## config.mk

```make
export PLATFORM = asap7
export DESIGN_NAME = seven_seg_scan_ctrl
export DESIGN_NICKNAME = d
export VERILOG_FILES = /design/src/rtl/seven_seg_pkg.sv /design/src/rtl/seven_seg_digit_rf.sv /design/src/rtl/seven_seg_scan_ctrl.sv
export SDC_FILE = /design/constraint.sdc
export NUM_CORES = 1
export LEC_CHECK = 0
export BUFFER_PORTS_ARGS = -buffer_cell BUFx2_ASAP7_75t_R
export CORE_ASPECT_RATIO = 1.4
export CORE_MARGIN = 2
export CORE_UTILIZATION = 62
export CORNER = WC
export CTS_CLUSTER_SIZE = 12
export DETAILED_ROUTE_END_ITERATION = 16
export GPL_ROUTABILITY_DRIVEN = 1
export HOLD_SLACK_MARGIN = 12.0
export PLACE_DENSITY_LB_ADDON = 0.12
export SETUP_SLACK_MARGIN = 50.0
export SLEW_MARGIN = 5
export SYNTH_ARGS = -nofsm -noshare
export SYNTH_HDL_FRONTEND = slang
export SYNTH_SLANG_ARGS = --single-unit
```

## constraint.sdc

```tcl
# times in ps, capacitances in fF
create_clock -name clk -period 960 [get_ports clk]
set_input_delay 96 -clock clk [delete_from_list [all_inputs] [get_ports clk]]
set_output_delay 96 -clock clk [all_outputs]
set_load 3 [all_outputs]
```

## src/rtl/seven_seg_pkg.sv

```systemverilog
// Shared types and constants for the seven-segment scan controller and its
// digit register file.
package seven_seg_pkg;

    typedef enum logic [0:0] {GUARD, SHOW} scan_state_t;

    localparam int NUM_DIGITS = 8;
    localparam int SEL_W      = $clog2(NUM_DIGITS);

    typedef logic [3:0]       hex_t;
    typedef logic [SEL_W-1:0] digit_idx_t;

    // Digit order 0..7 wraps naturally in the 3-bit index.
    function automatic digit_idx_t next_digit(input digit_idx_t d);
        return d + digit_idx_t'(1);
    endfunction

endpackage

```

## src/rtl/seven_seg_digit_rf.sv

```systemverilog
// 8 x 4-bit digit register file: one write port and one combinational read
// port that forwards a same-cycle write to the addressed digit.
module seven_seg_digit_rf
    import seven_seg_pkg::*;
(
    input  logic       clk,
    input  logic       rst_n,
    input  logic       wr_en,
    input  logic [2:0] wr_addr,
    input  logic [3:0] wr_data,
    input  logic [2:0] rd_addr,
    output logic [3:0] rd_data
);

    hex_t                  digit_reg [NUM_DIGITS];
    logic [NUM_DIGITS-1:0] wr_hit;

    generate
        for (genvar gi = 0; gi < NUM_DIGITS; gi++) begin : g_wr_decode
            assign wr_hit[gi] = wr_en && (wr_addr == SEL_W'(gi));
        end
    endgenerate

    always_ff @(posedge clk or negedge rst_n) begin
        if (!rst_n) begin
            for (int i = 0; i < NUM_DIGITS; i++) begin
                digit_reg[i] <= '0;
            end
        end else begin
            for (int i = 0; i < NUM_DIGITS; i++) begin
                if (wr_hit[i]) begin
                    digit_reg[i] <= wr_data;
                end
            end
        end
    end

    // Forwarding lets the caller register the value that will be stored.
    assign rd_data = (wr_en && (wr_addr == rd_addr)) ? wr_data : digit_reg[rd_addr];

endmodule

```

## src/rtl/seven_seg_scan_ctrl.sv

```systemverilog
// Time-multiplexed scan controller for an 8-digit seven-segment display with
// a blanking guard interval at the start of every digit slot.
module seven_seg_scan_ctrl
    import seven_seg_pkg::*;
#(
    parameter int REFRESH_DIV  = 100000,
    parameter int GUARD_CYCLES = 1000
) (
    input  logic       clk,
    input  logic       rst_n,
    input  logic       scan_en,
    input  logic       wr_en,
    input  logic [2:0] wr_addr,
    input  logic [3:0] wr_data,
    input  logic [7:0] digit_en,
    output logic [3:0] num,
    output logic [2:0] sel,
    output logic       blank,
    output logic       frame_done
);

    localparam int CW = $clog2(REFRESH_DIV);
    localparam logic [CW-1:0] GUARD_LAST = CW'(GUARD_CYCLES - 1);
    localparam logic [CW-1:0] SLOT_LAST  = CW'(REFRESH_DIV - 1);
    localparam digit_idx_t    LAST_DIGIT = digit_idx_t'(NUM_DIGITS - 1);

    scan_state_t   state_reg, state_next;
    logic [CW-1:0] cnt_reg, cnt_next;
    digit_idx_t    sel_reg, sel_next;
    hex_t          num_reg, num_next;
    logic          blank_reg, blank_next;
    logic          frame_reg, frame_next;

    seven_seg_digit_rf u_rf (
        .clk     (clk),
        .rst_n   (rst_n),
        .wr_en   (wr_en),
        .wr_addr (wr_addr),
        .wr_data (wr_data),
        .rd_addr (sel_next),
        .rd_data (num_next)
    );

    always_comb begin
        state_next = state_reg;
        cnt_next   = cnt_reg;
        sel_next   = sel_reg;
        blank_next = 1'b1;
        frame_next = 1'b0;
        if (scan_en) begin
            case (state_reg)
                GUARD: begin
                    cnt_next = cnt_reg + CW'(1);
                    if (cnt_reg == GUARD_LAST) begin
                        state_next = SHOW;
                        blank_next = ~digit_en[sel_reg];
                    end
                end
                SHOW: begin
                    if (cnt_reg == SLOT_LAST) begin
                        cnt_next   = '0;
                        sel_next   = next_digit(sel_reg);
                        state_next = GUARD;
                        frame_next = (sel_reg == LAST_DIGIT);
                    end else begin
                        cnt_next   = cnt_reg + CW'(1);
                        blank_next = ~digit_en[sel_reg];
                    end
                end
                default: begin
                    state_next = GUARD;
                    cnt_next   = '0;
                end
            endcase
        end
    end

    always_ff @(posedge clk or negedge rst_n) begin
        if (!rst_n) begin
            state_reg <= GUARD;
            cnt_reg   <= '0;
            sel_reg   <= '0;
            num_reg   <= '0;
            blank_reg <= 1'b1;
            frame_reg <= 1'b0;
        end else begin
            state_reg <= state_next;
            cnt_reg   <= cnt_next;
            sel_reg   <= sel_next;
            num_reg   <= num_next;
            blank_reg <= blank_next;
            frame_reg <= frame_next;
        end
    end

    assign num        = num_reg;
    assign sel        = sel_reg;
    assign blank      = blank_reg;
    assign frame_done = frame_reg;

endmodule

```

## asap7_excerpts/config.mk

```make
# Some lines of asap7/config.mk
# The design's config.mk overrides what is set with ?=.
export DONT_USE_CELLS          = *x1p*_ASAP7* *xp*_ASAP7*
export DONT_USE_CELLS          += SDF* ICG*
export PLACE_DENSITY ?= 0.60
export MIN_ROUTING_LAYER       ?= M2
export MIN_CLK_ROUTING_LAYER   ?= M4
export MAX_ROUTING_LAYER       ?= M7
```

## asap7_excerpts/tech.lef

```lef
# Some lines of asap7/lef/asap7_tech_1x_201209.lef
LAYER M1
  TYPE ROUTING ;
  DIRECTION VERTICAL ;
  PITCH 0.036 ;
  WIDTH 0.018 ;
END M1
LAYER M2
  TYPE ROUTING ;
  DIRECTION HORIZONTAL ;
  WIDTH 0.018 ;
  PITCH 0.045 0.036 ;
END M2
LAYER M3
  TYPE ROUTING ;
  DIRECTION VERTICAL ;
  PITCH 0.036 ;
  WIDTH 0.018 ;
END M3
LAYER M4
  TYPE ROUTING ;
  DIRECTION HORIZONTAL ;
  PITCH 0.048 ;
  WIDTH 0.024 ;
END M4
LAYER M5
  TYPE ROUTING ;
  DIRECTION VERTICAL ;
  PITCH 0.048 ;
  WIDTH 0.024 ;
END M5
LAYER M6
  TYPE ROUTING ;
  DIRECTION HORIZONTAL ;
  PITCH 0.064 ;
  WIDTH 0.032 ;
END M6
LAYER M7
  TYPE ROUTING ;
  DIRECTION VERTICAL ;
  PITCH 0.064 ;
  WIDTH 0.032 ;
  TYPE ROUTING ;
  DIRECTION VERTICAL ;
END M7
# Some lines of asap7/lef/asap7sc7p5t_28_R_1x_220121a.lef
SITE asap7sc7p5t
  CLASS CORE ;
  SIZE 0.054 BY 0.270 ;
END asap7sc7p5t
```

## asap7_excerpts/setRC.tcl

```tcl
# Some lines of asap7/setRC.tcl
# Resistance in kohm and capacitance in fF, per um of wire. Final timing uses extracted values instead.
set_layer_rc -layer M2 -resistance 4.62311E-02 -capacitance 1.84542E-01
set_layer_rc -layer M3 -resistance 3.63251E-02 -capacitance 1.53955E-01
set_layer_rc -layer M4 -resistance 2.03083E-02 -capacitance 1.89434E-01
set_layer_rc -layer M5 -resistance 1.93005E-02 -capacitance 1.71593E-01
set_layer_rc -layer M6 -resistance 1.18619E-02 -capacitance 1.76146E-01
set_layer_rc -layer M7 -resistance 1.25311E-02 -capacitance 1.47030E-01
set_wire_rc -signal -resistance 3.23151E-02 -capacitance 1.73323E-01
set_wire_rc -clock -resistance 5.13971E-02 -capacitance 1.44549E-01
```

## asap7_excerpts/cells.lib

```liberty
/* Excerpt of the cell library that the flow read, with its values unchanged. Cells: for some kinds
   of gate, the type with the most instances after synthesis. Some cells of the worst setup path
   after synthesis are included. Some of that path's arcs have their delay table, with only the
   index points near the path's slews and loads. Of an arc's conditions, only those that set its
   delay on the path are kept. Units and nominal conditions, the same in each file, are given once.
   Other cells, attributes and tables are omitted. */
/* asap7/lib/NLDM/asap7sc7p5t_INVBUF_RVT_SS_nldm_220122.lib.gz */
library (asap7sc7p5t_INVBUF_RVT_SS_nldm_211120) {
  delay_model : table_lookup;
  capacitive_load_unit (1,ff);
  leakage_power_unit : "1pW";
  time_unit : "1ps";
  voltage_unit : "1V";
  input_threshold_pct_fall : 50;
  input_threshold_pct_rise : 50;
  nom_temperature : 100;
  nom_voltage : 0.63;
  output_threshold_pct_fall : 50;
  output_threshold_pct_rise : 50;
  slew_lower_threshold_pct_fall : 10;
  slew_lower_threshold_pct_rise : 10;
  slew_upper_threshold_pct_fall : 90;
  slew_upper_threshold_pct_rise : 90;
  operating_conditions (PVT_0P63V_100C) {
    process : 1;
    temperature : 100;
    voltage : 0.63;
  }
  cell (INVx1_ASAP7_75t_R) {
    area : 0.04374;
    leakage_power () {
      value : 707.158;
    }
    pin (Y) {
      direction : output;
      function : "!A";
      max_capacitance : 46.08;
    }
    pin (A) {
      direction : input;
      capacitance : 0.578766;
    }
  }
}
/* asap7/lib/NLDM/asap7sc7p5t_SEQ_RVT_SS_nldm_220123.lib */
library (asap7sc7p5t_SEQ_RVT_SS_nldm_220123) {
  lu_table_template (delay_template_7x7) {
    variable_1 : input_net_transition;
    variable_2 : total_output_net_capacitance;
  }
  cell (DFFASRHQNx1_ASAP7_75t_R) {
    area : 0.37908;
    leakage_power () {
      value : 4004.39;
    }
    pin (QN) {
      direction : output;
      function : "IQN";
      max_capacitance : 46.08;
      timing () {
        related_pin : "CLK";
        timing_sense : non_unate;
        timing_type : rising_edge;
        cell_fall (delay_template_7x7) {
          index_1 ("5, 10");
          index_2 ("2.88, 5.76, 11.52");
          values ( \
            "103.894, 124.444, 157.11", \
            "105.75, 126.286, 158.988" \
          );
        }
      }
    }
    pin (CLK) {
      direction : input;
      capacitance : 0.433982;
    }
    pin (D) {
      direction : input;
      capacitance : 0.527811;
    }
    pin (RESETN) {
      direction : input;
      capacitance : 0.704025;
    }
    pin (SETN) {
      direction : input;
      capacitance : 1.02641;
    }
    ff (IQN,IQNN) {
      clear : "!SETN";
      clocked_on : "CLK";
      next_state : "!D";
      preset : "!RESETN";
    }
  }
}
/* asap7/lib/NLDM/asap7sc7p5t_SIMPLE_RVT_SS_nldm_211120.lib.gz */
library (asap7sc7p5t_SIMPLE_RVT_SS_nldm_211120) {
  lu_table_template (delay_template_7x7_x1) {
    variable_1 : input_net_transition;
    variable_2 : total_output_net_capacitance;
  }
  cell (AND2x4_ASAP7_75t_R) {
    area : 0.1458;
    pin (Y) {
      direction : output;
      function : "(A * B)";
      max_capacitance : 184.32;
      timing () {
        related_pin : "B";
        timing_sense : positive_unate;
        timing_type : combinational;
        cell_rise (delay_template_7x7_x1) {
          index_1 ("10, 20, 40, 80");
          index_2 ("2.88, 5.76");
          values ( \
            "28.371, 33.9928", \
            "31.7077, 37.3114", \
            "37.8685, 43.4613", \
            "46.6679, 52.425" \
          );
        }
      }
    }
    pin (A) {
      direction : input;
      capacitance : 0.952813;
    }
    pin (B) {
      direction : input;
      capacitance : 0.914873;
    }
  }
  cell (NAND2x1_ASAP7_75t_R) {
    area : 0.08748;
    leakage_power () {
      value : 1019.9;
    }
    pin (Y) {
      direction : output;
      function : "(!A) + (!B)";
      max_capacitance : 46.08;
    }
    pin (A) {
      direction : input;
      capacitance : 0.924899;
    }
    pin (B) {
      direction : input;
      capacitance : 0.924444;
    }
  }
  cell (OR3x1_ASAP7_75t_R) {
    area : 0.08748;
    pin (Y) {
      direction : output;
      function : "(A) + (B) + (C)";
      max_capacitance : 46.08;
      timing () {
        related_pin : "B";
        timing_sense : positive_unate;
        timing_type : combinational;
        cell_fall (delay_template_7x7_x1) {
          index_1 ("40, 80, 160");
          index_2 ("2.88, 5.76");
          values ( \
            "64.4964, 80.0209", \
            "72.5394, 88.192", \
            "83.9435, 100.062" \
          );
        }
      }
      timing () {
        related_pin : "C";
        timing_sense : positive_unate;
        timing_type : combinational;
        cell_fall (delay_template_7x7_x1) {
          index_1 ("10, 20, 40, 80");
          index_2 ("1.44, 2.88, 5.76, 11.52");
          values ( \
            "49.8127, 58.8612, 74.3498, 102.966", \
            "51.8108, 60.8392, 76.32, 104.954", \
            "55.4759, 64.4735, 79.9924, 108.598", \
            "61.5917, 70.8082, 86.4769, 115.17" \
          );
        }
      }
    }
    pin (A) {
      direction : input;
      capacitance : 0.549179;
    }
    pin (B) {
      direction : input;
      capacitance : 0.510903;
    }
    pin (C) {
      direction : input;
      capacitance : 0.511424;
    }
  }
  cell (OR5x1_ASAP7_75t_R) {
    area : 0.11664;
    pin (Y) {
      direction : output;
      function : "(A) + (B) + (C) + (D) + (E)";
      max_capacitance : 46.08;
      timing () {
        related_pin : "D";
        timing_sense : positive_unate;
        timing_type : combinational;
        cell_fall (delay_template_7x7_x1) {
          index_1 ("40, 80, 160");
          index_2 ("1.44, 2.88");
          values ( \
            "82.9926, 94.1743", \
            "88.6694, 99.8168", \
            "96.4455, 108.16" \
          );
        }
      }
    }
    pin (A) {
      direction : input;
      capacitance : 0.483058;
    }
    pin (B) {
      direction : input;
      capacitance : 0.434739;
    }
    pin (C) {
      direction : input;
      capacitance : 0.433194;
    }
    pin (D) {
      direction : input;
      capacitance : 0.434474;
    }
    pin (E) {
      direction : input;
      capacitance : 0.47167;
    }
  }
  cell (XNOR2x1_ASAP7_75t_R) {
    area : 0.17496;
    pin (Y) {
      direction : output;
      function : "(A * B) + (!A * !B)";
      max_capacitance : 46.08;
      timing () {
        related_pin : "B";
        timing_sense : negative_unate;
        timing_type : combinational;
        when : "!A";
        cell_rise (delay_template_7x7_x1) {
          index_1 ("20, 40");
          index_2 ("0.72, 1.44");
          values ( \
            "18.6137, 23.3377", \
            "22.6811, 28.1263" \
          );
        }
      }
    }
    pin (A) {
      direction : input;
      capacitance : 1.3931;
    }
    pin (B) {
      direction : input;
      capacitance : 1.40192;
    }
  }
}
```

* Word level (Yosys, flattened, before mapping)
Index checks and enable logic that the tools add are counted. Widths: inputs -> output; s select.
Word-level totals: bits in registers 59, input port bits 19, output and inout port bits 9, word-level logic and storage cells 63
Operators by class: add/subtract/negate cells 2, $lt $le $gt $ge 2, equality and inequality tests 11, multiplexer cells 21, bitwise operators 3, reduce and logical (&&, ||, !) cells 10
Operators by type and width (number):
- $pmux 17 s2 | 1
- $add 17x1->17 const B | 1
- $eq 17x10->1 const B | 1
- $eq 17x17->1 const B | 1
- $mux 17 | 1
- $eq 3x3->1 const B | 5
- $bmux 4 s3 | 1
- $mux 4 | 3
- $logic_and 1x1->1 | 9
- $mux 1 | 9
- $mux 3 | 3
- $eq 3x2->1 const B | 2
- $ge 4x4->1 const B | 1
- $lt 3x4->1 const B | 1
- $not 3->4 | 1
- $pmux 1 s2 | 2
- $add 3x1->3 const B | 1
- $bmux 1 s3 | 1
- $eq 3x1->1 const B | 1
- $eq 3x3->1 | 1
- $logic_not 3->1 | 1
- $not 1->1 | 2

* Longest topological paths before layout
depth after elaboration 9, mapped depth 9, depth with buffers taken out 8

* Hierarchy
Synthesis repeated with hierarchy kept, for this count alone.
Second synthesis, totals: cell total of the unflattened synthesis 318, area total of the unflattened synthesis 47.356 um^2
Modules (own cells, without submodules):
- seven_seg_digit_rf | times used 1, cells an instance 195, area an instance 27.600 um^2, sequential area each 12.131 um^2
- seven_seg_scan_ctrl | times used 1, cells an instance 123, area an instance 19.756 um^2, sequential area each 10.235 um^2

* Worst setup path after synthesis
Ideal clock, no wire load.
path type register to register, start point register cnt_reg[3], end point register cnt_reg[16], library setup time 33.4 ps, data arrival time 539.9 ps, data required time 926.6 ps, setup slack 386.6 ps, cell stages (with the launch flop) 8, path buffers 0, period minus slack after synthesis 573.4 ps, cells stage by stage DFFASRHQNx1 OR3x1 OR5x1 OR3x1 OR3x1 OR5x1 XNOR2x1 AND2x4
On the way: cells in the longest elaborated chain, start to end 3, elaborated cells between the ends (all ways) 4, classes of those cells add/sub (1); eq/ne (1); mux (2)
RTL lines:
- start, declared | line seven_seg_scan_ctrl.sv:28 | logic [CW-1:0] cnt_reg, cnt_next;
- start signal, assigned | line seven_seg_scan_ctrl.sv:88 | cnt_reg <= cnt_next;
- $add 17x1->17 / $eq 17x17->1 (equally long branches) | line seven_seg_scan_ctrl.sv:53, seven_seg_scan_ctrl.sv:66, seven_seg_scan_ctrl.sv:60
- $mux 17 | line seven_seg_scan_ctrl.sv:60 | if (cnt_reg == SLOT_LAST) begin
- $pmux 17 s2 * | line seven_seg_scan_ctrl.sv:51 | case (state_reg)
Mark *: on every way between the ends. The rest lies on a longest branch, timed or not. A chain may end at the register's enable or synchronous reset.

* Worst setup path in the final report
start point register cnt_reg[12], end point register num_reg[1] (netlist: num[1])
On the way: cells in the longest elaborated chain, start to end 9, elaborated cells between the ends (all ways) 11, classes of those cells eq/ne (2); mux (7); bitwise (1); reduce/logical (1)
RTL lines:
- $eq 17x17->1 * | line seven_seg_scan_ctrl.sv:60
- $mux 3 * | line seven_seg_scan_ctrl.sv:60
- $mux 3 * | line seven_seg_scan_ctrl.sv:51
- $mux 3 * | line seven_seg_scan_ctrl.sv:50 | if (scan_en) begin
- $not 3->4 (not written as such) | line seven_seg_digit_rf.sv:39 | assign rd_data = (wr_en && (wr_addr == rd_addr)) ? wr_data : digit_reg[rd_addr];
- $bmux 4 s3 | line seven_seg_digit_rf.sv:39
- $mux 4 (not written as such) (2 in a row) | line seven_seg_digit_rf.sv:39
- $mux 4 * | line seven_seg_digit_rf.sv:39
- named net num_next[1] | line seven_seg_scan_ctrl.sv:30 | hex_t num_reg, num_next;
- end signal, assigned | line seven_seg_scan_ctrl.sv:90 | num_reg <= num_next;
- end, declared | line seven_seg_scan_ctrl.sv:30
The timed path passes the listed nets; every way through them passes the cells marked *. The select of a mux whose other input is x is not followed.

* Cells and area after synthesis, for the excerpt's cell types
Cells by type:
- DFFASRHQNx1 | number 59, total area 22.366 um^2
- INVx1 | number 45, total area 1.968 um^2
- NAND2x1 | number 24, total area 2.100 um^2
- OR3x1 | number 20, total area 1.750 um^2
- OR5x1 | number 6, total area 0.700 um^2
- XNOR2x1 | number 2, total area 0.350 um^2
- AND2x4 | number 1, total area 0.146 um^2
- other types (25) | number 191, total area 19.770 um^2
- all cells | number 348, total area 49.149 um^2

* Cell delays on the worst setup path before layout
Ideal clock, no wire load.
Start of the path: path type register to register, clock arrival at the launching flip-flop 0.0 ps
Arc by arc:
- DFFASRHQNx1 | arc CLK to QN, transitions rise to fall, input slew 0.0 ps, fanout 5, load 3.51 fF, arc delay 106.5 ps, arrival at the output 106.5 ps
- OR3x1 | arc B to Y, transitions fall to fall, input slew 66.0 ps, fanout 6, load 3.47 fF, arc delay 72.9 ps, arrival at the output 179.5 ps
- OR5x1 | arc D to Y, transitions fall to fall, input slew 46.2 ps, fanout 3, load 1.92 fF, arc delay 87.6 ps, arrival at the output 267.1 ps
- OR3x1 | arc C to Y, transitions fall to fall, input slew 39.7 ps, fanout 5, load 3.15 fF, arc delay 65.9 ps, arrival at the output 333.0 ps
- OR3x1 | arc C to Y, transitions fall to fall, input slew 43.5 ps, fanout 5, load 2.89 fF, arc delay 65.1 ps, arrival at the output 398.0 ps
- OR5x1 | arc E to Y, transitions fall to fall, input slew 40.7 ps, fanout 2, load 1.90 fF, arc delay 87.6 ps, arrival at the output 485.6 ps
- XNOR2x1 | arc B to Y, transitions fall to rise, input slew 39.5 ps, fanout 1, load 0.91 fF, arc delay 24.0 ps, arrival at the output 509.6 ps
- AND2x4 | arc B to Y, transitions rise to rise, input slew 30.3 ps, fanout 1, load 0.53 fF, arc delay 30.3 ps, arrival at the output 539.9 ps
End of the path: data arrival time 539.9 ps, data required time 926.6 ps, setup slack 386.6 ps

==> Implementation_results.wiki <==
{| class="wikitable"
! Metric !! Value
|-
| Detailed-routing wirelength on M2 || 289 µm
|-
| Num CTS Buffers || 9
|-
| Post-route non-filler standard cell count || 505
|-
| Ports || 28
|-
| Final antenna diode count || 0
|-
| FMAX || 1.556 GHz
|-
| Startpoint class of the critical path || flop
|-
| Shortest clock period the worst path allows after layout || 642.8 ps
|-
| Count of final setup violators || 0
|-
| Number of distinct standard cells referenced by the synthesized netlist || 32
|-
| Largest voltage drop on the vdd net || 0.001003 V
|-
| CP required || 1028 ps
|-
| Later-pin clock latency in the skew report || 98 ps
|-
| Largest fanout on the critical path || 27
|-
| Remaining antenna violation count after routing || 0
|-
| TritonCTS clock tree || done
|-
| Relative slew slack || 0.3767
|-
| Wire length after detailed routing || 979 µm
|-
| Wire length of the first global-routing pass || 1553 µm
|-
| Slew @ Worst Pin || 199.4 ps
|-
| Sum of M3 wire segment lengths after detailed routing || 532 µm
|-
| Violation count after the first detailed-route iteration || 125
|-
| Detail-routed via count per cell || 6.937
|-
| Count of warnings emitted by yosys || 1
|-
| Die footprint || 167.5 µm²
|-
| Pin count of the biggest net entering global routing || 42
|-
| Number of input and output port buffers inserted || 27
|-
| Aggregate negative setup slack || 0 ps
|-
| Category of the most critical setup path || flop to flop
|-
| Overflow left after global routing || 0
|-
| # placed instances || 488
|-
| Post CTS Setup Buffer Count || 0
|-
| Fraction of the yosys area taken by sequential cells || 0.4551
|-
| Total count of max-transition violations in the final report || 0
|-
| Synthesized area divided by synthesized cell count || 0.1412 µm²
|-
| Pwr dens || 2859 nW/µm²
|-
| #FFs+latches synth || 59
|-
| Overall die width || 11.52 µm
|-
| P_leak || 470.1 nW
|-
| Maximum number of buffers from clock root to sink || 2
|-
| Drt pass-1 iters || 4
|-
| DP Wirelength || 745.4 µm
|-
| Clock-pin slew on the worst setup and hold paths || 53 ps
|-
| Number of nets in the layout || 443
|-
| Gate count of the mapped netlist || 348
|-
| Post_cts resized || 0
|-
| Post-Syn Area || 49.15 µm²
|-
| Final weighted congestion of routability-driven global placement || 0.6140
|-
| Class of the tightest hold or removal check || input port to async pin
|-
| Count of hold buffers inserted by post-cts repair || 0
|-
| CP Capture Type || flop
|-
| Via count || 3503
|-
| Post-detailed-route wirelength per cell || 1.939 µm
|-
| RSZ-0062 raised after global routing || false
|-
| Share of the clock period used by the worst path after layout || 0.6695
|-
| Worst Path Arrival || 710 ps
|-
| TritonCTS sink count || 59
|-
| Via count of the first global-routing pass || 3122
|-
| Final hold vios || 0
|-
| Die outline height || 14.53 µm
|-
| Initial Util || 0.6428
|-
| Filler cell count || 421
|-
| Clk root buf || BUFx2_ASAP7_75t_R
|-
| Fraction of layout cells with a size suffix above 1 || 0.2378
|-
| CTS HTree Levels || 3
|-
| Run status || finished, final reports clean
|-
| Number of max-capacitance violations reported || 0
|-
| Max reg flops || 32
|-
| GRT Total Usage || 0.07251
|-
| Max Clock Skew || 9.983 ps
|-
| Number of DRC violations after detailed routing || 0
|-
| Area delta synth->final || 13.62%
|-
| Placement Rows || 38
|-
| M4 wire len || 115 µm
|-
| Core region area || 76.46 µm²
|}
[synthesized netlist by cell type]
library cell              n  area share
NOR2x1_ASAP7_75t_R       22       0.039
XNOR2x2_ASAP7_75t_R       6       0.020
OR5x1_ASAP7_75t_R         6       0.014
INVx1_ASAP7_75t_R        45       0.040
AO31x2_ASAP7_75t_R        1      0.0047
OA31x2_ASAP7_75t_R        1      0.0044
BUFx3_ASAP7_75t_R         4      0.0071
AND4x1_ASAP7_75t_R       19       0.039
AOI21x1_ASAP7_75t_R       2      0.0047
NAND3x1_ASAP7_75t_R       1      0.0033
DFFASRHQNx1_ASAP7_75t_R  59        0.46
OA211x2_ASAP7_75t_R      13       0.031
XOR2x2_ASAP7_75t_R        6       0.020
AND2x2_ASAP7_75t_R        3      0.0053
XNOR2x1_ASAP7_75t_R       2      0.0071
INVx2_ASAP7_75t_R         1      0.0012
TIEHIx1_ASAP7_75t_R       1     0.00089
AO21x1_ASAP7_75t_R       21       0.037
OAI21x1_ASAP7_75t_R      21       0.050
BUFx2_ASAP7_75t_R        18       0.027
NOR3x1_ASAP7_75t_R        2      0.0065
OA21x2_ASAP7_75t_R       12       0.025
AND2x4_ASAP7_75t_R        1      0.0030
AND5x1_ASAP7_75t_R        4      0.0095
AND3x1_ASAP7_75t_R        9       0.016
OR3x1_ASAP7_75t_R        20       0.036
NAND2x1_ASAP7_75t_R      24       0.043
AO21x2_ASAP7_75t_R        4      0.0083
INVx3_ASAP7_75t_R         1      0.0015
AND5x2_ASAP7_75t_R        1      0.0059
OR2x2_ASAP7_75t_R         7       0.012
OR4x1_ASAP7_75t_R        11       0.023
[stage by stage]
step | total power (W) | utilization | hold WS [ps] | worst slack (ps) | area [µm²]
after detailed placement | 0.0001222 | 0.7101 | 102.6 | 332.4 | 54.30
after CTS | 0.0001591 | 0.7294 | 15.08 | 324.0 | 55.77
after global routing | 0.0001652 | 0.7304 | 13.55 | 306.6 | 55.84
after floorplan | 0.0001138 | - | 53.16 | 386.6 | 51.69
after global placement | 0.0001213 | 0.7101 | 101.5 | 339.9 | 54.30
final | 0.0001596 | 0.7304 | 19.72 | 317.2 | 55.84
[layout by cell type, fill, tap and decap left out, drive strengths merged]
master | Yosys | layout
OA31 | 1 | 1
XNOR2 | 8 | 8
AND5 | 5 | 5
AO31 | 1 | 1
OR5 | 6 | 6
BUF | 22 | 40
INV | 47 | 52
AND2 | 4 | 4
AO21 | 25 | 25
NAND3 | 1 | 1
DFFASRHQN | 59 | 59
OR4 | 11 | 11
OA211 | 13 | 13
AOI21 | 2 | 2
OAI21 | 21 | 21
NOR3 | 2 | 2
TIEHI | 1 | 59
OA21 | 12 | 12
NOR2 | 22 | 22
AND3 | 9 | 9
OR3 | 20 | 20
AND4 | 19 | 19
XOR2 | 6 | 6
OR2 | 7 | 7
NAND2 | 24 | 24
[routing by layer]
metal	part of all wire	track usage
M7	0	0
M6	0	0
M5	0.042	0.02664
M4	0.12	0.03013
M3	0.54	0.1620
M2	0.30	0.1330
[power by group]
| part | internal (W) | switching, W |
|---|---|---|
| registers | 0.0000651 | 0.0000134 |
| logic | 0.0000226 | 0.0000198 |
| clock network | 0.0000162 | 0.0000221 |
| total | 0.000104 | 0.0000552 |
[worst paths after layout]
kind                            slack [ps]  depth (start not counted)   startpoint                  to
worst max register to register         317                          7  cnt_reg[12]              num[1]
min in group clk                        41                          3      scan_en           state_reg
worst max-delay path                   317                          7  cnt_reg[12]              num[1]
worst min register to register         103                          1    state_reg           state_reg
worst min-delay path                    20                          1        rst_n  u_rf.digit_reg[30]
max in group asynchronous              744                          2        rst_n               blank
[worst max-delay path: stages (launching register included)]
cell                     delay [ps]
DFFASRHQNx1_ASAP7_75t_R         128
AND4x1_ASAP7_75t_R               72
AND5x1_ASAP7_75t_R               76
AND5x2_ASAP7_75t_R              146
OR2x2_ASAP7_75t_R                85
OA211x2_ASAP7_75t_R              48
OR4x1_ASAP7_75t_R                24
AO21x2_ASAP7_75t_R               29
[cell families (layout without fill, tap and decap cells)]
group	after synthesis	in the layout	share of synthesized area
and+or+nand+nor	130	130	0.2560
xor gates and xnor gates	14	14	0.04628
AOI/OAI and AO/OA	75	75	0.1652
buffers and inverters	69	92	0.07654
other	1	59	0.0008899
DFF	59	59	0.4551
[final cells by class]
cell class | count | area [µm²] | share of cell area
clock buffer | 11 | 1.064 | 0.01906
tie | 59 | 2.581 | 0.04621
inverter | 47 | 2.100 | 0.03760
sequential | 59 | 22.37 | 0.4005
tap | 76 | 2.216 | 0.03969
timing repair buffer | 29 | 2.129 | 0.03812
multi-input combinational | 219 | 22.98 | 0.4115
clock inverter | 5 | 0.4082 | 0.007311
Power figures use the tool's default switching activity.
